## src/rtl/instr_fetch_unit.sv

```systemverilog
// Instruction fetch unit: one outstanding memory read, one-entry skid buffer, branch redirect.
// Build option IFU_BRANCH_COUNT_EN adds a saturating redirect counter (branch_count).
module instr_fetch_unit #(
    parameter logic [31:0] RESET_VECTOR = 32'h00000000
) (
    input  logic        clk,
    input  logic        rst,
    output logic        imem_req,
    output logic [31:0] imem_addr,
    input  logic        imem_ack,
    input  logic [31:0] imem_rdata,
    input  logic        stall,
    input  logic        jmpEnable,
    input  logic [23:0] immadiateInst,
    input  logic        regjmpEnable,
    input  logic [31:0] jmpTarget,
    output logic [31:0] instruction,
    output logic        instr_valid,
    output logic [31:0] instr_pc,
`ifdef IFU_BRANCH_COUNT_EN
    output logic [15:0] branch_count,
`endif
    output logic [1:0]  dbg_state
);

    // Handshakes: imem_req/imem_addr are held unchanged until the cycle imem_ack=1 completes
    // the read; the decoder takes the output word in any cycle with instr_valid=1 and stall=0.
    typedef enum logic [1:0] {
        S_IDLE  = 2'd0,
        S_FETCH = 2'd1,
        S_HOLD  = 2'd2
    } state_t;

    state_t      r_state;
    state_t      w_next_state;
    logic [31:0] r_pc;
    logic [31:0] r_redir_pc;
    logic        r_discard;
    logic [31:0] r_instr;
    logic [31:0] r_instr_pc;
    logic        r_valid;
    logic [31:0] r_skid_data;
    logic [31:0] r_skid_pc;

    logic        w_consumed;
    logic        w_redirect;
    logic [31:0] w_imm_off;
    logic [31:0] w_target;

    assign w_consumed = r_valid && !stall;
    assign w_redirect = w_consumed && (regjmpEnable || jmpEnable);
    assign w_imm_off  = {{6{immadiateInst[23]}}, immadiateInst, 2'b00};
    assign w_target   = regjmpEnable ? (jmpTarget & 32'hFFFF_FFFC)
                                     : (r_instr_pc + 32'd8 + w_imm_off);

    always_ff @(posedge clk) begin
        if (rst) begin
            r_state <= S_IDLE;
        end else begin
            r_state <= w_next_state;
        end
    end

    always_comb begin
        w_next_state = r_state;
        case (r_state)
            S_IDLE:  w_next_state = S_FETCH;
            S_FETCH: begin
                if (!w_redirect && imem_ack && !r_discard && r_valid && stall) begin
                    w_next_state = S_HOLD;
                end
            end
            S_HOLD: begin
                if (!stall) begin
                    w_next_state = S_FETCH;
                end
            end
            default: w_next_state = S_IDLE;
        endcase
    end

    always_comb begin
        imem_req    = (r_state == S_FETCH);
        imem_addr   = r_pc;
        instruction = r_instr;
        instr_valid = r_valid;
        instr_pc    = r_instr_pc;
        dbg_state   = r_state;
    end

    always_ff @(posedge clk) begin
        if (rst) begin
            r_pc        <= RESET_VECTOR;
            r_redir_pc  <= RESET_VECTOR;
            r_discard   <= 1'b0;
            r_instr     <= 32'h0;
            r_instr_pc  <= 32'h0;
            r_valid     <= 1'b0;
            r_skid_data <= 32'h0;
            r_skid_pc   <= 32'h0;
        end else begin
            case (r_state)
                S_FETCH: begin
                    if (w_redirect) begin
                        r_valid <= 1'b0;
                        if (imem_ack) begin
                            r_pc <= w_target;
                        end else begin
                            // Read still in flight: let it finish at the old address, drop its data.
                            r_discard  <= 1'b1;
                            r_redir_pc <= w_target;
                        end
                    end else if (imem_ack) begin
                        if (r_discard) begin
                            r_discard <= 1'b0;
                            r_pc      <= r_redir_pc;
                        end else begin
                            r_pc <= r_pc + 32'd4;
                            if (!r_valid || w_consumed) begin
                                r_instr    <= imem_rdata;
                                r_instr_pc <= r_pc;
                                r_valid    <= 1'b1;
                            end else begin
                                r_skid_data <= imem_rdata;
                                r_skid_pc   <= r_pc;
                            end
                        end
                    end else if (w_consumed) begin
                        r_valid <= 1'b0;
                    end
                end
                S_HOLD: begin
                    if (w_redirect) begin
                        r_valid <= 1'b0;
                        r_pc    <= w_target;
                    end else if (!stall) begin
                        r_instr    <= r_skid_data;
                        r_instr_pc <= r_skid_pc;
                    end
                end
                default: ;
            endcase
        end
    end

`ifdef IFU_BRANCH_COUNT_EN
    logic [15:0] r_branch_count;

    always_ff @(posedge clk) begin
        if (rst) begin
            r_branch_count <= 16'h0;
        end else if (w_redirect && (r_branch_count != 16'hFFFF)) begin
            r_branch_count <= r_branch_count + 16'd1;
        end
    end

    assign branch_count = r_branch_count;
`endif

endmodule

```

## config.mk

```make
export PLATFORM = ihp-sg13g2
export DESIGN_NAME = instr_fetch_unit
export DESIGN_NICKNAME = d
export VERILOG_FILES = /design/src/rtl/instr_fetch_unit.sv
export SDC_FILE = /design/constraint.sdc
export NUM_CORES = 1
export LEC_CHECK = 0
export BUFFER_PORTS_ARGS = -buffer_cell sg13g2_buf_2
export CAP_MARGIN = 10
export CORE_ASPECT_RATIO = 0.8
export CORE_MARGIN = 20
export CORE_UTILIZATION = 30
export CTS_BUF_LIST = sg13g2_buf_2
export CTS_CLUSTER_DIAMETER = 80
export DETAILED_ROUTE_END_ITERATION = 16
export PLACE_DENSITY_LB_ADDON = 0.12
export SYNTH_ARGS = -nofsm -noshare
export SYNTH_HDL_FRONTEND = slang
export SYNTH_SLANG_ARGS = --single-unit
```

## constraint.sdc

```tcl
create_clock -name clk -period 3.08 [get_ports clk]
set_clock_uncertainty 0.15 [all_clocks]
set_input_delay 0.154 -clock clk [delete_from_list [all_inputs] [get_ports clk]]
set_output_delay 0.154 -clock clk [all_outputs]
set_load 0.005 [all_outputs]
```

==> results.sh, run 1 <==
export IMPL_status="complete, but fails checks"
export IMPL_violations_in_the_final_reports="fanout limit"
export IMPL_chipWidth_um=351
export IMPL_path_class="flip-flop to flip-flop"
export IMPL_routed_via_count=12170
export IMPL_timing_critical_path_cells="xnor2_1 -> mux2_1 -> o21ai_1 -> nor3_2 -> nor4_1 -> nor3_1 -> or4_1 -> buf_1 -> o21ai_1 -> buf_2 -> mux2_1 -> o21ai_1 -> xnor2_1 -> o21ai_1 -> nor2_1 -> nor3_1"
export IMPL_cp_data_arrival_time_ns=3.04
export IMPL_area_delta_synth_final_pct=22.7
export IMPL_grt_pass1_vias=12940
export IMPL_global_route_usage_metal3=0.131
export IMPL_drc_errors=0
export IMPL_setup_tns_ns=0
export IMPL_start_point_of_the_critical_path="instr_pc[9]"
export IMPL_timing_hold_violations_final=0
export IMPL_required_ns=3.29
export IMPL_cap_viol_max_count=0
export IMPL_finish_net_count=2292
export IMPL_placement_cell_area_sq_um=26200
export IMPL_clock_tree_htree_level_count=5
export IMPL_postSynthAreaPerCell_sq_um=14.1
export IMPL_setup_viol_count_final=0
export IMPL_p_leak_uw=3.08
export IMPL_dp_hpwl_mm=47.4
export IMPL_cts_tree="done"
export IMPL_final_util=0.374
export IMPL_hold_path_class="input port to flip-flop"
export IMPL_cts_root_buf="sg13g2_buf_2"
export IMPL_drt_antenna_violating_nets=0
export IMPL_io_buffer_count=191
export IMPL_ioPinCount=194
export IMPL_grt_setup_unrepaired="false"
export IMPL_final_area_sq_um=28500
export IMPL_gr_usage_all_layers=0.0763
export IMPL_placementRows=65
export IMPL_final_min_clock_period_ns=2.84
export IMPL_cp_endpoint="r_redir_pc[23]"
export IMPL_worst_r2r_cell_count=16
export IMPL_r2r_start="instr_pc[9]"
export IMPL_fin_hold_ws_ns=0.0608
export IMPL_critical_path_endpoint_type="flip-flop"
export IMPL_seq_area_frac_synth=0.413
export IMPL_syn_instance_count=1651
export IMPL_grt_busiest_layer="Metal2"
export IMPL_syn_area_sq_um=23200
export IMPL_drive_above_1_share=0.116
export IMPL_r2r_end="r_redir_pc[23]"
export IMPL_synth_cell_types=35
export IMPL_routed_wl_mm=59.7
export IMPL_grtUsagemetal4=0
export IMPL_floorplan_initialDensity=0.304
export IMPL_synthDominantAreaCellType="sg13g2_dfrbpq_1"
export IMPL_yosysWarnings=1
export IMPL_yosys_top_cells_area="sg13g2_dfrbpq_1 41%, sg13g2_nor2_1 8.0%, sg13g2_nand2_1 7.9%"
export IMPL_antenna_found_initial=1
export IMPL_detail_route_vias_per_cell=5.53
export IMPL_final_max_slew_viol_count=0
export IMPL_die_y_um=289
export IMPL_synth_top_cell_area_share=0.413
export IMPL_vdd_ir_drop_max_v=0.00250
export IMPL_worst_setup_hold_path_clk_slew_ns=0.09
export IMPL_place_congestion=0.512
export IMPL_globalRoute_totalOverflow=0
export IMPL_clkLatencyLatePin_ns=0.49
export IMPL_core_area_sq_um=76300
export IMPL_num_antenna_cells=0
export IMPL_reg2reg_slack_ns=0.24
export IMPL_floorplan_die_area_sq_um=101000
export IMPL_dr_pass1_iters=4
export IMPL_critical_path_max_stage_delay_ns=0.25
export IMPL_crit_fanout=6
export IMPL_cts_buffers=49
export IMPL_largest_net_degree_at_the_start_of_global_routing=17
export IMPL_yosys_register_bits=196
export IMPL_maxClockFrequency_ghz=0.352
export IMPL_timing_critical_path_slowest_stage_cell="sg13g2_nor4_1"
export IMPL_pins_over_their_fanout_limit=1
export IMPL_cts_path_max_buffers=3
export IMPL_worstSetupStartpointType="flip-flop"
export IMPL_global_route_wire_length_before_repair_mm=90.8
export IMPL_clock_sinks=196
export IMPL_critical_path_top_cell_by_count="sg13g2_o21ai_1"
export IMPL_floorplan_tapcells=0
export IMPL_period_share=0.921
export IMPL_grtUsagemetal2=0.178
export IMPL_timing_worst_slew_pin_value_ns=0.610
export IMPL_routedWlPerCell_um=27.1
export IMPL_slew_headroom=0.757
export IMPL_drt_initial_drc_count=429
export IMPL_powerDensity_nw_per_um2=189
-- routing by layer --
metal / vias to the layer above / wire length [um]
Metal5: - / 14
Metal4: 2 / 529
Metal3: 113 / 27700
Metal2: 5517 / 31500
Metal1: 6538 / -
-- sequential cells by signal, summed over array words and instances, names as in the netlist --
signal and count:
instr_pc 32, imem_addr 32, r_skid_pc 32, dbg_state 2, instruction 32, r_redir_pc 32, r_skid_data 32, r_discard 1
instr_valid 1
-- critical path: cells and delay by family (launching register included) --
family / cells / cell delay [ns]
AO/OA/AOI/OAI: 4 / 0.49
XOR/XNOR: 2 / 0.30
buffers and inverters: 2 / 0.24
flip-flops: 1 / 0.24
multiplexers: 2 / 0.36
AND/OR/NAND/NOR: 6 / 0.91
-- logic make-up after synthesis --
group | Yosys count | share of synthesized area
muxes | 87 | 0.0679
buffers and inverters | 188 | 0.0617
AOI/OAI and AO/OA | 313 | 0.128
DFF | 196 | 0.413
xor gates and xnor gates | 96 | 0.0600
and+or+nand+nor | 770 | 0.268
other | 1 | 0.000312
-- power breakdown --
group	internal, uW	switching (uW)	total (uW)
clock	322	642	967
combinational	386	460	846
sequential	3510	67.9	3580
total	4220	1170	5390
-- cell usage in the layout, fill, tap and decap left out, types with 2 or more instances in the layout --
cell type / synthesis / final
sg13g2_xor2_1: 26 / 26
sg13g2_a21o_1: 13 / 13
sg13g2_mux2_1: 87 / 87
sg13g2_nand3_1: 18 / 18
sg13g2_or3_1: 3 / 3
sg13g2_and4_1: 5 / 5
sg13g2_a21oi_1: 159 / 158
sg13g2_buf_1: 135 / 155
sg13g2_tiehi: 1 / 196
sg13g2_and2_1: 32 / 32
sg13g2_dlygate4sd3_1: 0 / 106
sg13g2_nand2_1: 252 / 252
sg13g2_nor3_1: 103 / 103
sg13g2_nand4_1: 15 / 15
sg13g2_nor4_1: 11 / 11
sg13g2_nor2b_1: 14 / 14
sg13g2_or2_1: 11 / 11
sg13g2_o21ai_1: 114 / 114
sg13g2_and4_2: 2 / 2
sg13g2_dfrbpq_1: 196 / 196
sg13g2_nor2_1: 256 / 256
sg13g2_inv_1: 31 / 35
sg13g2_or4_1: 3 / 3
sg13g2_nand3b_1: 3 / 3
sg13g2_xnor2_1: 70 / 70
sg13g2_and3_1: 5 / 5
sg13g2_a221oi_1: 11 / 11
sg13g2_nand2b_1: 32 / 32
sg13g2_nor3_2: 3 / 3
sg13g2_a21oi_2: 2 / 3
sg13g2_a22oi_1: 14 / 14
sg13g2_buf_2: 13 / 245
-- metrics by stage --
stage,power (uW),instances,worst slack [ns]
final,5390,2200,0.242
after global routing,5630,2200,0.0000173
after detailed placement,4430,2034,0.180
after floorplan,4140,1846,0.492
after global placement,4420,2034,0.230
after CTS,5400,2159,0.156
-- timing repair --
action,in CTS,in global routing
hold buffers,72,34
setup buffers,0,7
gates resized for setup,0,1
endpoints found under the hold margin,142,35
endpoints found under the setup margin,0,7
-- cell type report --
| type | instances | area [sq um] |
|---|---|---|
| fill | 5060 | 47800 |
| sequential | 196 | 9600 |
| inverter | 31 | 169 |
| clock buffer | 49 | 445 |
| tie | 196 | 1420 |
| timing repair buffer | 458 | 4660 |
| clock inverter | 4 | 21.8 |
| multi-input combinational | 1266 | 12200 |
-- worst min-delay path by stage --
stage                           startpoint        endpoint  cells after the start  slack [ns]
final                     immadiateInst[8]  r_redir_pc[11]                      7        0.06
after global routing                   rst    instr_pc[29]                      3       0.002
after CTS                 immadiateInst[8]  r_redir_pc[11]                      7        0.01
after detailed placement     r_skid_pc[31]   r_skid_pc[31]                      2        0.14
after global placement       r_skid_pc[31]   r_skid_pc[31]                      2        0.13
after floorplan              imem_rdata[0]  r_skid_data[0]                      2        0.11
-- synthesized netlist by cell type --
cell type,instances
sg13g2_dfrbpq_1,196
sg13g2_tiehi,1
sg13g2_nand3_1,18
sg13g2_and2_1,32
sg13g2_and4_1,5
sg13g2_xnor2_1,70
sg13g2_nor2_1,256
sg13g2_a221oi_1,11
sg13g2_nand3b_1,3
sg13g2_nand4_1,15
sg13g2_and2_2,1
sg13g2_nor3_1,103
sg13g2_xor2_1,26
sg13g2_a21o_1,13
sg13g2_or3_1,3
sg13g2_buf_4,5
sg13g2_and3_2,1
sg13g2_o21ai_1,114
sg13g2_nor2b_1,14
sg13g2_mux2_1,87
sg13g2_a21oi_2,2
sg13g2_buf_8,4
sg13g2_and3_1,5
sg13g2_nor3_2,3
sg13g2_nand2b_1,32
sg13g2_nand2_1,252
sg13g2_a22oi_1,14
sg13g2_buf_2,13
sg13g2_or4_1,3
sg13g2_and4_2,2
sg13g2_nor4_1,11
sg13g2_inv_1,31
sg13g2_buf_1,135
sg13g2_a21oi_1,159
sg13g2_or2_1,11
(Power assumes the default switching activity.)
==> run 2, diff against run 1 <==
--- a/config.mk
+++ b/config.mk
@@ -9,7 +9,7 @@
 export CAP_MARGIN = 10
 export CORE_ASPECT_RATIO = 0.8
 export CORE_MARGIN = 20
-export CORE_UTILIZATION = 30
+export CORE_UTILIZATION = 40
 export CTS_BUF_LIST = sg13g2_buf_2
 export CTS_CLUSTER_DIAMETER = 80
 export DETAILED_ROUTE_END_ITERATION = 16
==> results.sh, run 2 (synthesis results as in run 1) <==
export IMPL_drt_antenna_violating_nets=0
export IMPL_clock_tree_htree_level_count=5
export IMPL_drive_above_1_share=0.121
export IMPL_floorplan_tapcells=0
export IMPL_clock_sinks=196
export IMPL_critical_path_max_stage_delay_ns=0.28
export IMPL_setup_viol_count_final=0
export IMPL_maxClockFrequency_ghz=0.348
export IMPL_period_share=0.933
export IMPL_violations_in_the_final_reports="fanout limit"
export IMPL_detail_route_vias_per_cell=5.61
export IMPL_drt_initial_drc_count=493
export IMPL_area_delta_synth_final_pct=19.9
export IMPL_switching_share=0.210
export IMPL_seq_power_share=0.674
export IMPL_ioPinCount=194
export IMPL_multi_input_comb_area_sq_um=12200
export IMPL_placementRows=56
export IMPL_final_cells=2153
export IMPL_seqCellArea_sq_um=9600
export IMPL_grt_setup_unrepaired="false"
export IMPL_p_leak_uw=1.92
export IMPL_finalWorstSetupSlack_ns=0.207
export IMPL_cellInternalPower_uw=4200
export IMPL_place_congestion=0.524
export IMPL_cp_data_arrival_time_ns=3.03
export IMPL_timing_hold_violations_final=0
export IMPL_num_antenna_cells=0
export IMPL_floorplan_die_area_sq_um=79100
export IMPL_hold_path_class="input port to flip-flop"
export IMPL_power_share_combinational=0.151
export IMPL_grt_pass1_vias=12585
export IMPL_layout_cells_most_common_list="256 x sg13g2_nor2_1, 252 x sg13g2_nand2_1, 250 x sg13g2_buf_2"
export IMPL_final_max_slew_viol_count=0
export IMPL_layout_commonest_cell="sg13g2_nor2_1"
export IMPL_timing_critical_path_cells="and4_1 -> and4_2 -> and4_2 -> nand4_1 -> nor3_2 -> and4_1 -> and2_2 -> nand4_1 -> or2_1 -> nand3_1 -> o21ai_1 -> a21oi_2 -> a21oi_2 -> a221oi_1"
export IMPL_globalRoute_totalOverflow=0
export IMPL_reg2reg_slack_ns=0.21
export IMPL_timing_critical_path_slowest_stage_cell="sg13g2_dfrbpq_1"
export IMPL_finish_net_count=2245
export IMPL_pwr_share_clk=0.175
export IMPL_worst_setup_hold_path_clk_slew_ns=0.08
export IMPL_final_min_clock_period_ns=2.87
export IMPL_antenna_found_initial=1
export IMPL_detail_route_metal4_wl_mm=1.09
export IMPL_worstSetupStartpointType="flip-flop"
export IMPL_slew_headroom=0.702
export IMPL_status="complete, but fails checks"
export IMPL_routed_length_on_metal2_mm=28.3
export IMPL_dr_pass1_iters=5
export IMPL_critical_path_endpoint_type="flip-flop"
export IMPL_largest_net_degree_at_the_start_of_global_routing=17
export IMPL_cts_path_max_buffers=3
export IMPL_crit_fanout=8
export IMPL_cts_tree="done"
export IMPL_global_route_wire_length_before_repair_mm=85.4
export IMPL_floorplan_initialDensity=0.408
export IMPL_cts_buffers=49
export IMPL_drc_errors=0
export IMPL_io_buffer_count=191
export IMPL_dpl_cell_count=2024
export IMPL_vdd_ir_drop_max_v=0.00365
export IMPL_power_switching_uw=1120
export IMPL_die_y_um=256
export IMPL_dp_hpwl_mm=44.3
export IMPL_pins_over_their_fanout_limit=1
export IMPL_detailed_routed_wire_length_on_metal3_mm=25.6
export IMPL_timing_worst_slew_pin_value_ns=0.748
export IMPL_routed_via_count=12083
export IMPL_layout_filler_cells=3531
export IMPL_gr_usage_all_layers=0.0910
export IMPL_core_area_sq_um=57000
export IMPL_cap_viol_max_count=0
export IMPL_routed_wl_mm=55.1
export IMPL_powerDensity_nw_per_um2=191
export IMPL_path_class="flip-flop to flip-flop"
export IMPL_dp_slack_ns=0.180
export IMPL_required_ns=3.24
export IMPL_chipWidth_um=309
export IMPL_routedWlPerCell_um=25.6
export IMPL_cts_root_buf="sg13g2_buf_2"
export IMPL_maxUsedRoutingLayer="Metal5"
export IMPL_clkLatencyLatePin_ns=0.46
export IMPL_setup_tns_ns=0
## run 2: what timing repair did
item | in CTS | in global routing
gates resized for setup | 0 | 1
setup buffers | 0 | 5
hold endpoints to repair | 140 | 1
setup endpoints to repair | 0 | 8
hold buffers | 70 | 1
## run 2: path summary, 6_finish.rpt
check	startpoint	end	cells past startpoint
worst max register to register	imem_addr[3]	imem_addr[28]	14
worst max-delay path	imem_addr[3]	imem_addr[28]	14
worst min register to register	r_skid_pc[26]	r_skid_pc[26]	2
worst min-delay path	immadiateInst[17]	r_redir_pc[21]	6
## run 2: area by class of cell
class                      instances  area share
clock buffer                      49      0.0160
tie                              196      0.0511
timing repair buffer             411       0.144
multi-input combinational       1266       0.438
clock inverter                     4    0.000782
sequential                       196       0.345
inverter                          31     0.00606
## run 2: per-layer routing
metal   vias up  track usage
Metal5        -            0
Metal4        6            0
Metal1     6443            -
Metal3      194        0.156
Metal2     5440        0.213
## run 2: power by group through the flow
stage / logic, uW / registers [uW] / clock network (uW)
floorplan: 513 / 3630 / 0
finish: 804 / 3580 / 929
detailed placement: 749 / 3660 / 0
global placement: 742 / 3660 / 0
CTS: 809 / 3580 / 951
global route: 903 / 3580 / 1050
## run 2: stage by stage
step	hold WS (ns)	power, uW	util	area, sq um
2_1_floorplan	0.110	4140	-	24600
3_5_place_dp	0.138	4410	0.459	26200
6_report	0.0357	5320	0.489	27900
3_3_place_gp	0.133	4400	0.459	26200
4_1_cts	0.0202	5340	0.488	27800
5_1_grt	0.00143	5540	0.489	27900
## run 2: worst max-delay path, delay by kind of cell (launching register included)
family,cells,cell delay (ns)
DFF,1,0.28
AOI/OAI and AO/OA,4,0.34
and+or+nand+nor,10,1.96
==> run 3, diff against run 2 <==
--- a/config.mk
+++ b/config.mk
@@ -5,6 +5,7 @@
 export SDC_FILE = /design/constraint.sdc
 export NUM_CORES = 1
 export LEC_CHECK = 0
+export ABC_AREA = 1
 export BUFFER_PORTS_ARGS = -buffer_cell sg13g2_buf_2
 export CAP_MARGIN = 10
 export CORE_ASPECT_RATIO = 0.8
@@ -13,6 +14,7 @@
 export CTS_BUF_LIST = sg13g2_buf_2
 export CTS_CLUSTER_DIAMETER = 80
 export DETAILED_ROUTE_END_ITERATION = 16
+export GPL_ROUTABILITY_DRIVEN = 0
 export PLACE_DENSITY_LB_ADDON = 0.12
 export SYNTH_ARGS = -nofsm -noshare
 export SYNTH_HDL_FRONTEND = slang
==> results.sh, run 3 <==
export IMPL_status="complete, but fails checks"
export IMPL_violations_in_the_final_reports="fanout limit, setup timing"
export IMPL_finish_net_count=2215
export IMPL_die_y_um=245
export IMPL_fin_hold_ws_ns=0.0506
export IMPL_clkLatencyLatePin_ns=0.47
export IMPL_powerDensity_nw_per_um2=197
export IMPL_dr_pass1_iters=4
export IMPL_floorplan_tapcells=0
export IMPL_layout_commonest_cell="sg13g2_a21oi_1"
export IMPL_yosys_register_bits=196
export IMPL_global_route_wire_length_before_repair_mm=73.5
export IMPL_layout_filler_cells=3130
export IMPL_area_delta_synth_final_pct=26.2
export IMPL_num_antenna_cells=0
export IMPL_seq_area_frac_synth=0.459
export IMPL_postSynth_topFlopCell="sg13g2_dfrbpq_1"
export IMPL_cts_root_buf="sg13g2_buf_2"
export IMPL_synthMuxAreaShare=0
export IMPL_routed_via_count=11314
export IMPL_worstSetupStartpointType="flip-flop"
export IMPL_setup_viol_count_final=1
export IMPL_floorplan_die_area_sq_um=72300
export IMPL_cts_tree="done"
export IMPL_layout_cells_most_common_list="272 x sg13g2_a21oi_1, 246 x sg13g2_buf_2, 206 x sg13g2_o21ai_1"
export IMPL_synth_top_cell_area_share=0.459
export IMPL_detail_route_metal4_wl_um=606
export IMPL_detailed_routed_wire_length_on_metal3_mm=22.8
export IMPL_clock_sinks=196
export IMPL_grt_setup_unrepaired="true"
export IMPL_placement_cell_area_sq_um=24300
export IMPL_timing_hold_violations_final=0
export IMPL_core_area_sq_um=51200
export IMPL_io_buffer_count=191
export IMPL_synthSimpleGateAreaFrac=0.177
export IMPL_synth_compound_area_frac=0.242
export IMPL_clock_tree_htree_level_count=5
export IMPL_path_class="flip-flop to flip-flop"
export IMPL_synthDominantAreaCellType="sg13g2_dfrbpq_1"
export IMPL_final_min_clock_period_ns=3.10
export IMPL_critical_path_endpoint_type="flip-flop"
export IMPL_timing_worst_slew_pin_value_ns=0.569
export IMPL_dp_hpwl_mm=37.0
export IMPL_slew_headroom=0.773
export IMPL_pins_over_their_fanout_limit=1
export IMPL_period_share=1.01
export IMPL_synth_cell_types=29
export IMPL_floorplan_initialDensity=0.409
export IMPL_yosysWarnings=1
export IMPL_postSynthAreaPerCell_sq_um=13.7
export IMPL_ioPinCount=194
export IMPL_hold_path_class="input port to flip-flop"
export IMPL_routed_length_on_metal2_mm=24.4
export IMPL_gr_usage_all_layers=0.0858
export IMPL_crit_fanout=3
export IMPL_yosys_top_cells_area="sg13g2_dfrbpq_1 46%, sg13g2_a21oi_1 12%, sg13g2_o21ai_1 8.9%"
export IMPL_routed_wl_mm=47.9
export IMPL_synthXorXnorAreaFrac=0.0340
export IMPL_grt_pass1_vias=11520
export IMPL_drt_antenna_violating_nets=0
export IMPL_drt_initial_drc_count=501
export IMPL_placementRows=53
export IMPL_drive_above_1_share=0.154
export IMPL_synth_comb_area_leader="compound AO/OA/AOI/OAI gates"
export IMPL_final_area_sq_um=26400
export IMPL_timing_critical_path_slowest_stage_cell="sg13g2_dfrbpq_2"
export IMPL_final_max_slew_viol_count=0
export IMPL_p_leak_uw=1.64
export IMPL_ys_top_cells_by_count="278 x sg13g2_a21oi_1, 206 x sg13g2_o21ai_1, 196 x sg13g2_dfrbpq_1"
export IMPL_chipWidth_um=296
export IMPL_cts_buffers=49
export IMPL_required_ns=3.27
export IMPL_cts_path_max_buffers=3
export IMPL_worst_setup_hold_path_clk_slew_ns=0.07
export IMPL_maxClockFrequency_ghz=0.323
export IMPL_detail_route_vias_per_cell=5.33
export IMPL_antenna_found_initial=1
export IMPL_cap_viol_max_count=0
export IMPL_globalRoute_totalOverflow=0
export IMPL_finalWorstSetupSlack_ns=-0.0190
export IMPL_critical_path_max_stage_delay_ns=0.21
export IMPL_critical_path_top_cell_by_count="sg13g2_nor2_2"
export IMPL_syn_instance_count=1522
export IMPL_drc_errors=0
export IMPL_largest_net_degree_at_the_start_of_global_routing=17
export IMPL_routedWlPerCell_um=22.5
export IMPL_vdd_ir_drop_max_v=0.00186
export IMPL_syn_area_sq_um=20900
export IMPL_synthMostInstantiatedCell="sg13g2_a21oi_1"
export IMPL_cp_data_arrival_time_ns=3.29
==> run 3: cell types whose count changed after synthesis, sizes merged, moves of 87 or more <==
cell   change
nor2      -97
a21oi    +119
mux2      -87
nor3      -94
inv      +153
o21ai     +92
==> run 3: metal layers <==
layer / vias up / part of all wire / track usage
Metal5: - / 0.00029 / 0
Metal2: 4980 / 0.51 / 0.196
Metal4: 2 / 0.013 / 0.0000609
Metal3: 149 / 0.48 / 0.152
Metal1: 6183 / - / -
==> run 3: cell families after synthesis <==
family,Yosys count
flops,196
other cells,1
buf+inv,279
compound gates,535
simple gates,462
xor+xnor,49
==> run 3: final timing paths <==
check | startpoint | to | slack, ns | depth (start not counted)
max | imem_addr[2] | imem_addr[31] | -0.02 | 43
min | immadiateInst[0] | imem_addr[3] | 0.05 | 6
max reg2reg | imem_addr[2] | imem_addr[31] | -0.02 | 43
min reg2reg | r_skid_pc[1] | r_skid_pc[1] | 0.15 | 2
==> run 3: area by class of cell <==
| class | count | area [sq um] | area share |
|---|---|---|---|
| repair buffers | 448 | 4260 | 0.162 |
| clock inverters | 4 | 21.8 | 0.000825 |
| flip-flops and latches | 196 | 9610 | 0.364 |
| multi-input cells | 1046 | 9600 | 0.364 |
| inverters | 184 | 1030 | 0.0389 |
| tie cells | 196 | 1420 | 0.0539 |
| clock buffers | 49 | 445 | 0.0169 |
==> run 3: where the power goes <==
| group | total, uW | switching (uW) | internal (uW) |
|---|---|---|---|
| Combinational | 679 | 380 | 299 |
| Sequential | 3580 | 56.7 | 3530 |
| Clock | 931 | 609 | 321 |
| Total | 5190 | 1050 | 4150 |
==> run 3: worst max-delay path, delay by kind of cell (launching register included) <==
family | cells | cell delay [ns]
XOR/XNOR | 1 | 0.10
buffers and inverters | 11 | 0.45
AO/OA/AOI/OAI | 3 | 0.25
flip-flops | 1 | 0.21
AND/OR/NAND/NOR | 28 | 1.76
==> run 3: metrics by stage <==
step,util,worst slack (ns),power [uW],cells,setup TNS [ns]
finish,0.516,-0.0190,5190,2123,-0.0190
global route,0.516,-0.264,5410,2123,-2.56
CTS,0.508,0.000368,5210,2090,0
detailed placement,0.475,-0.0665,4260,1956,-0.0665
global placement,0.475,0.0390,4250,1956,0
floorplan,-,0.213,4020,1717,0
==> run 3: repair_timing <==
action,4_1_cts,5_1_grt
gates cloned,0,0
endpoints found under the setup margin,4,17
resized for setup,1,36
hold buffers,72,0
pin swaps,6,24
setup buffers,9,33
hold endpoints to repair,129,0
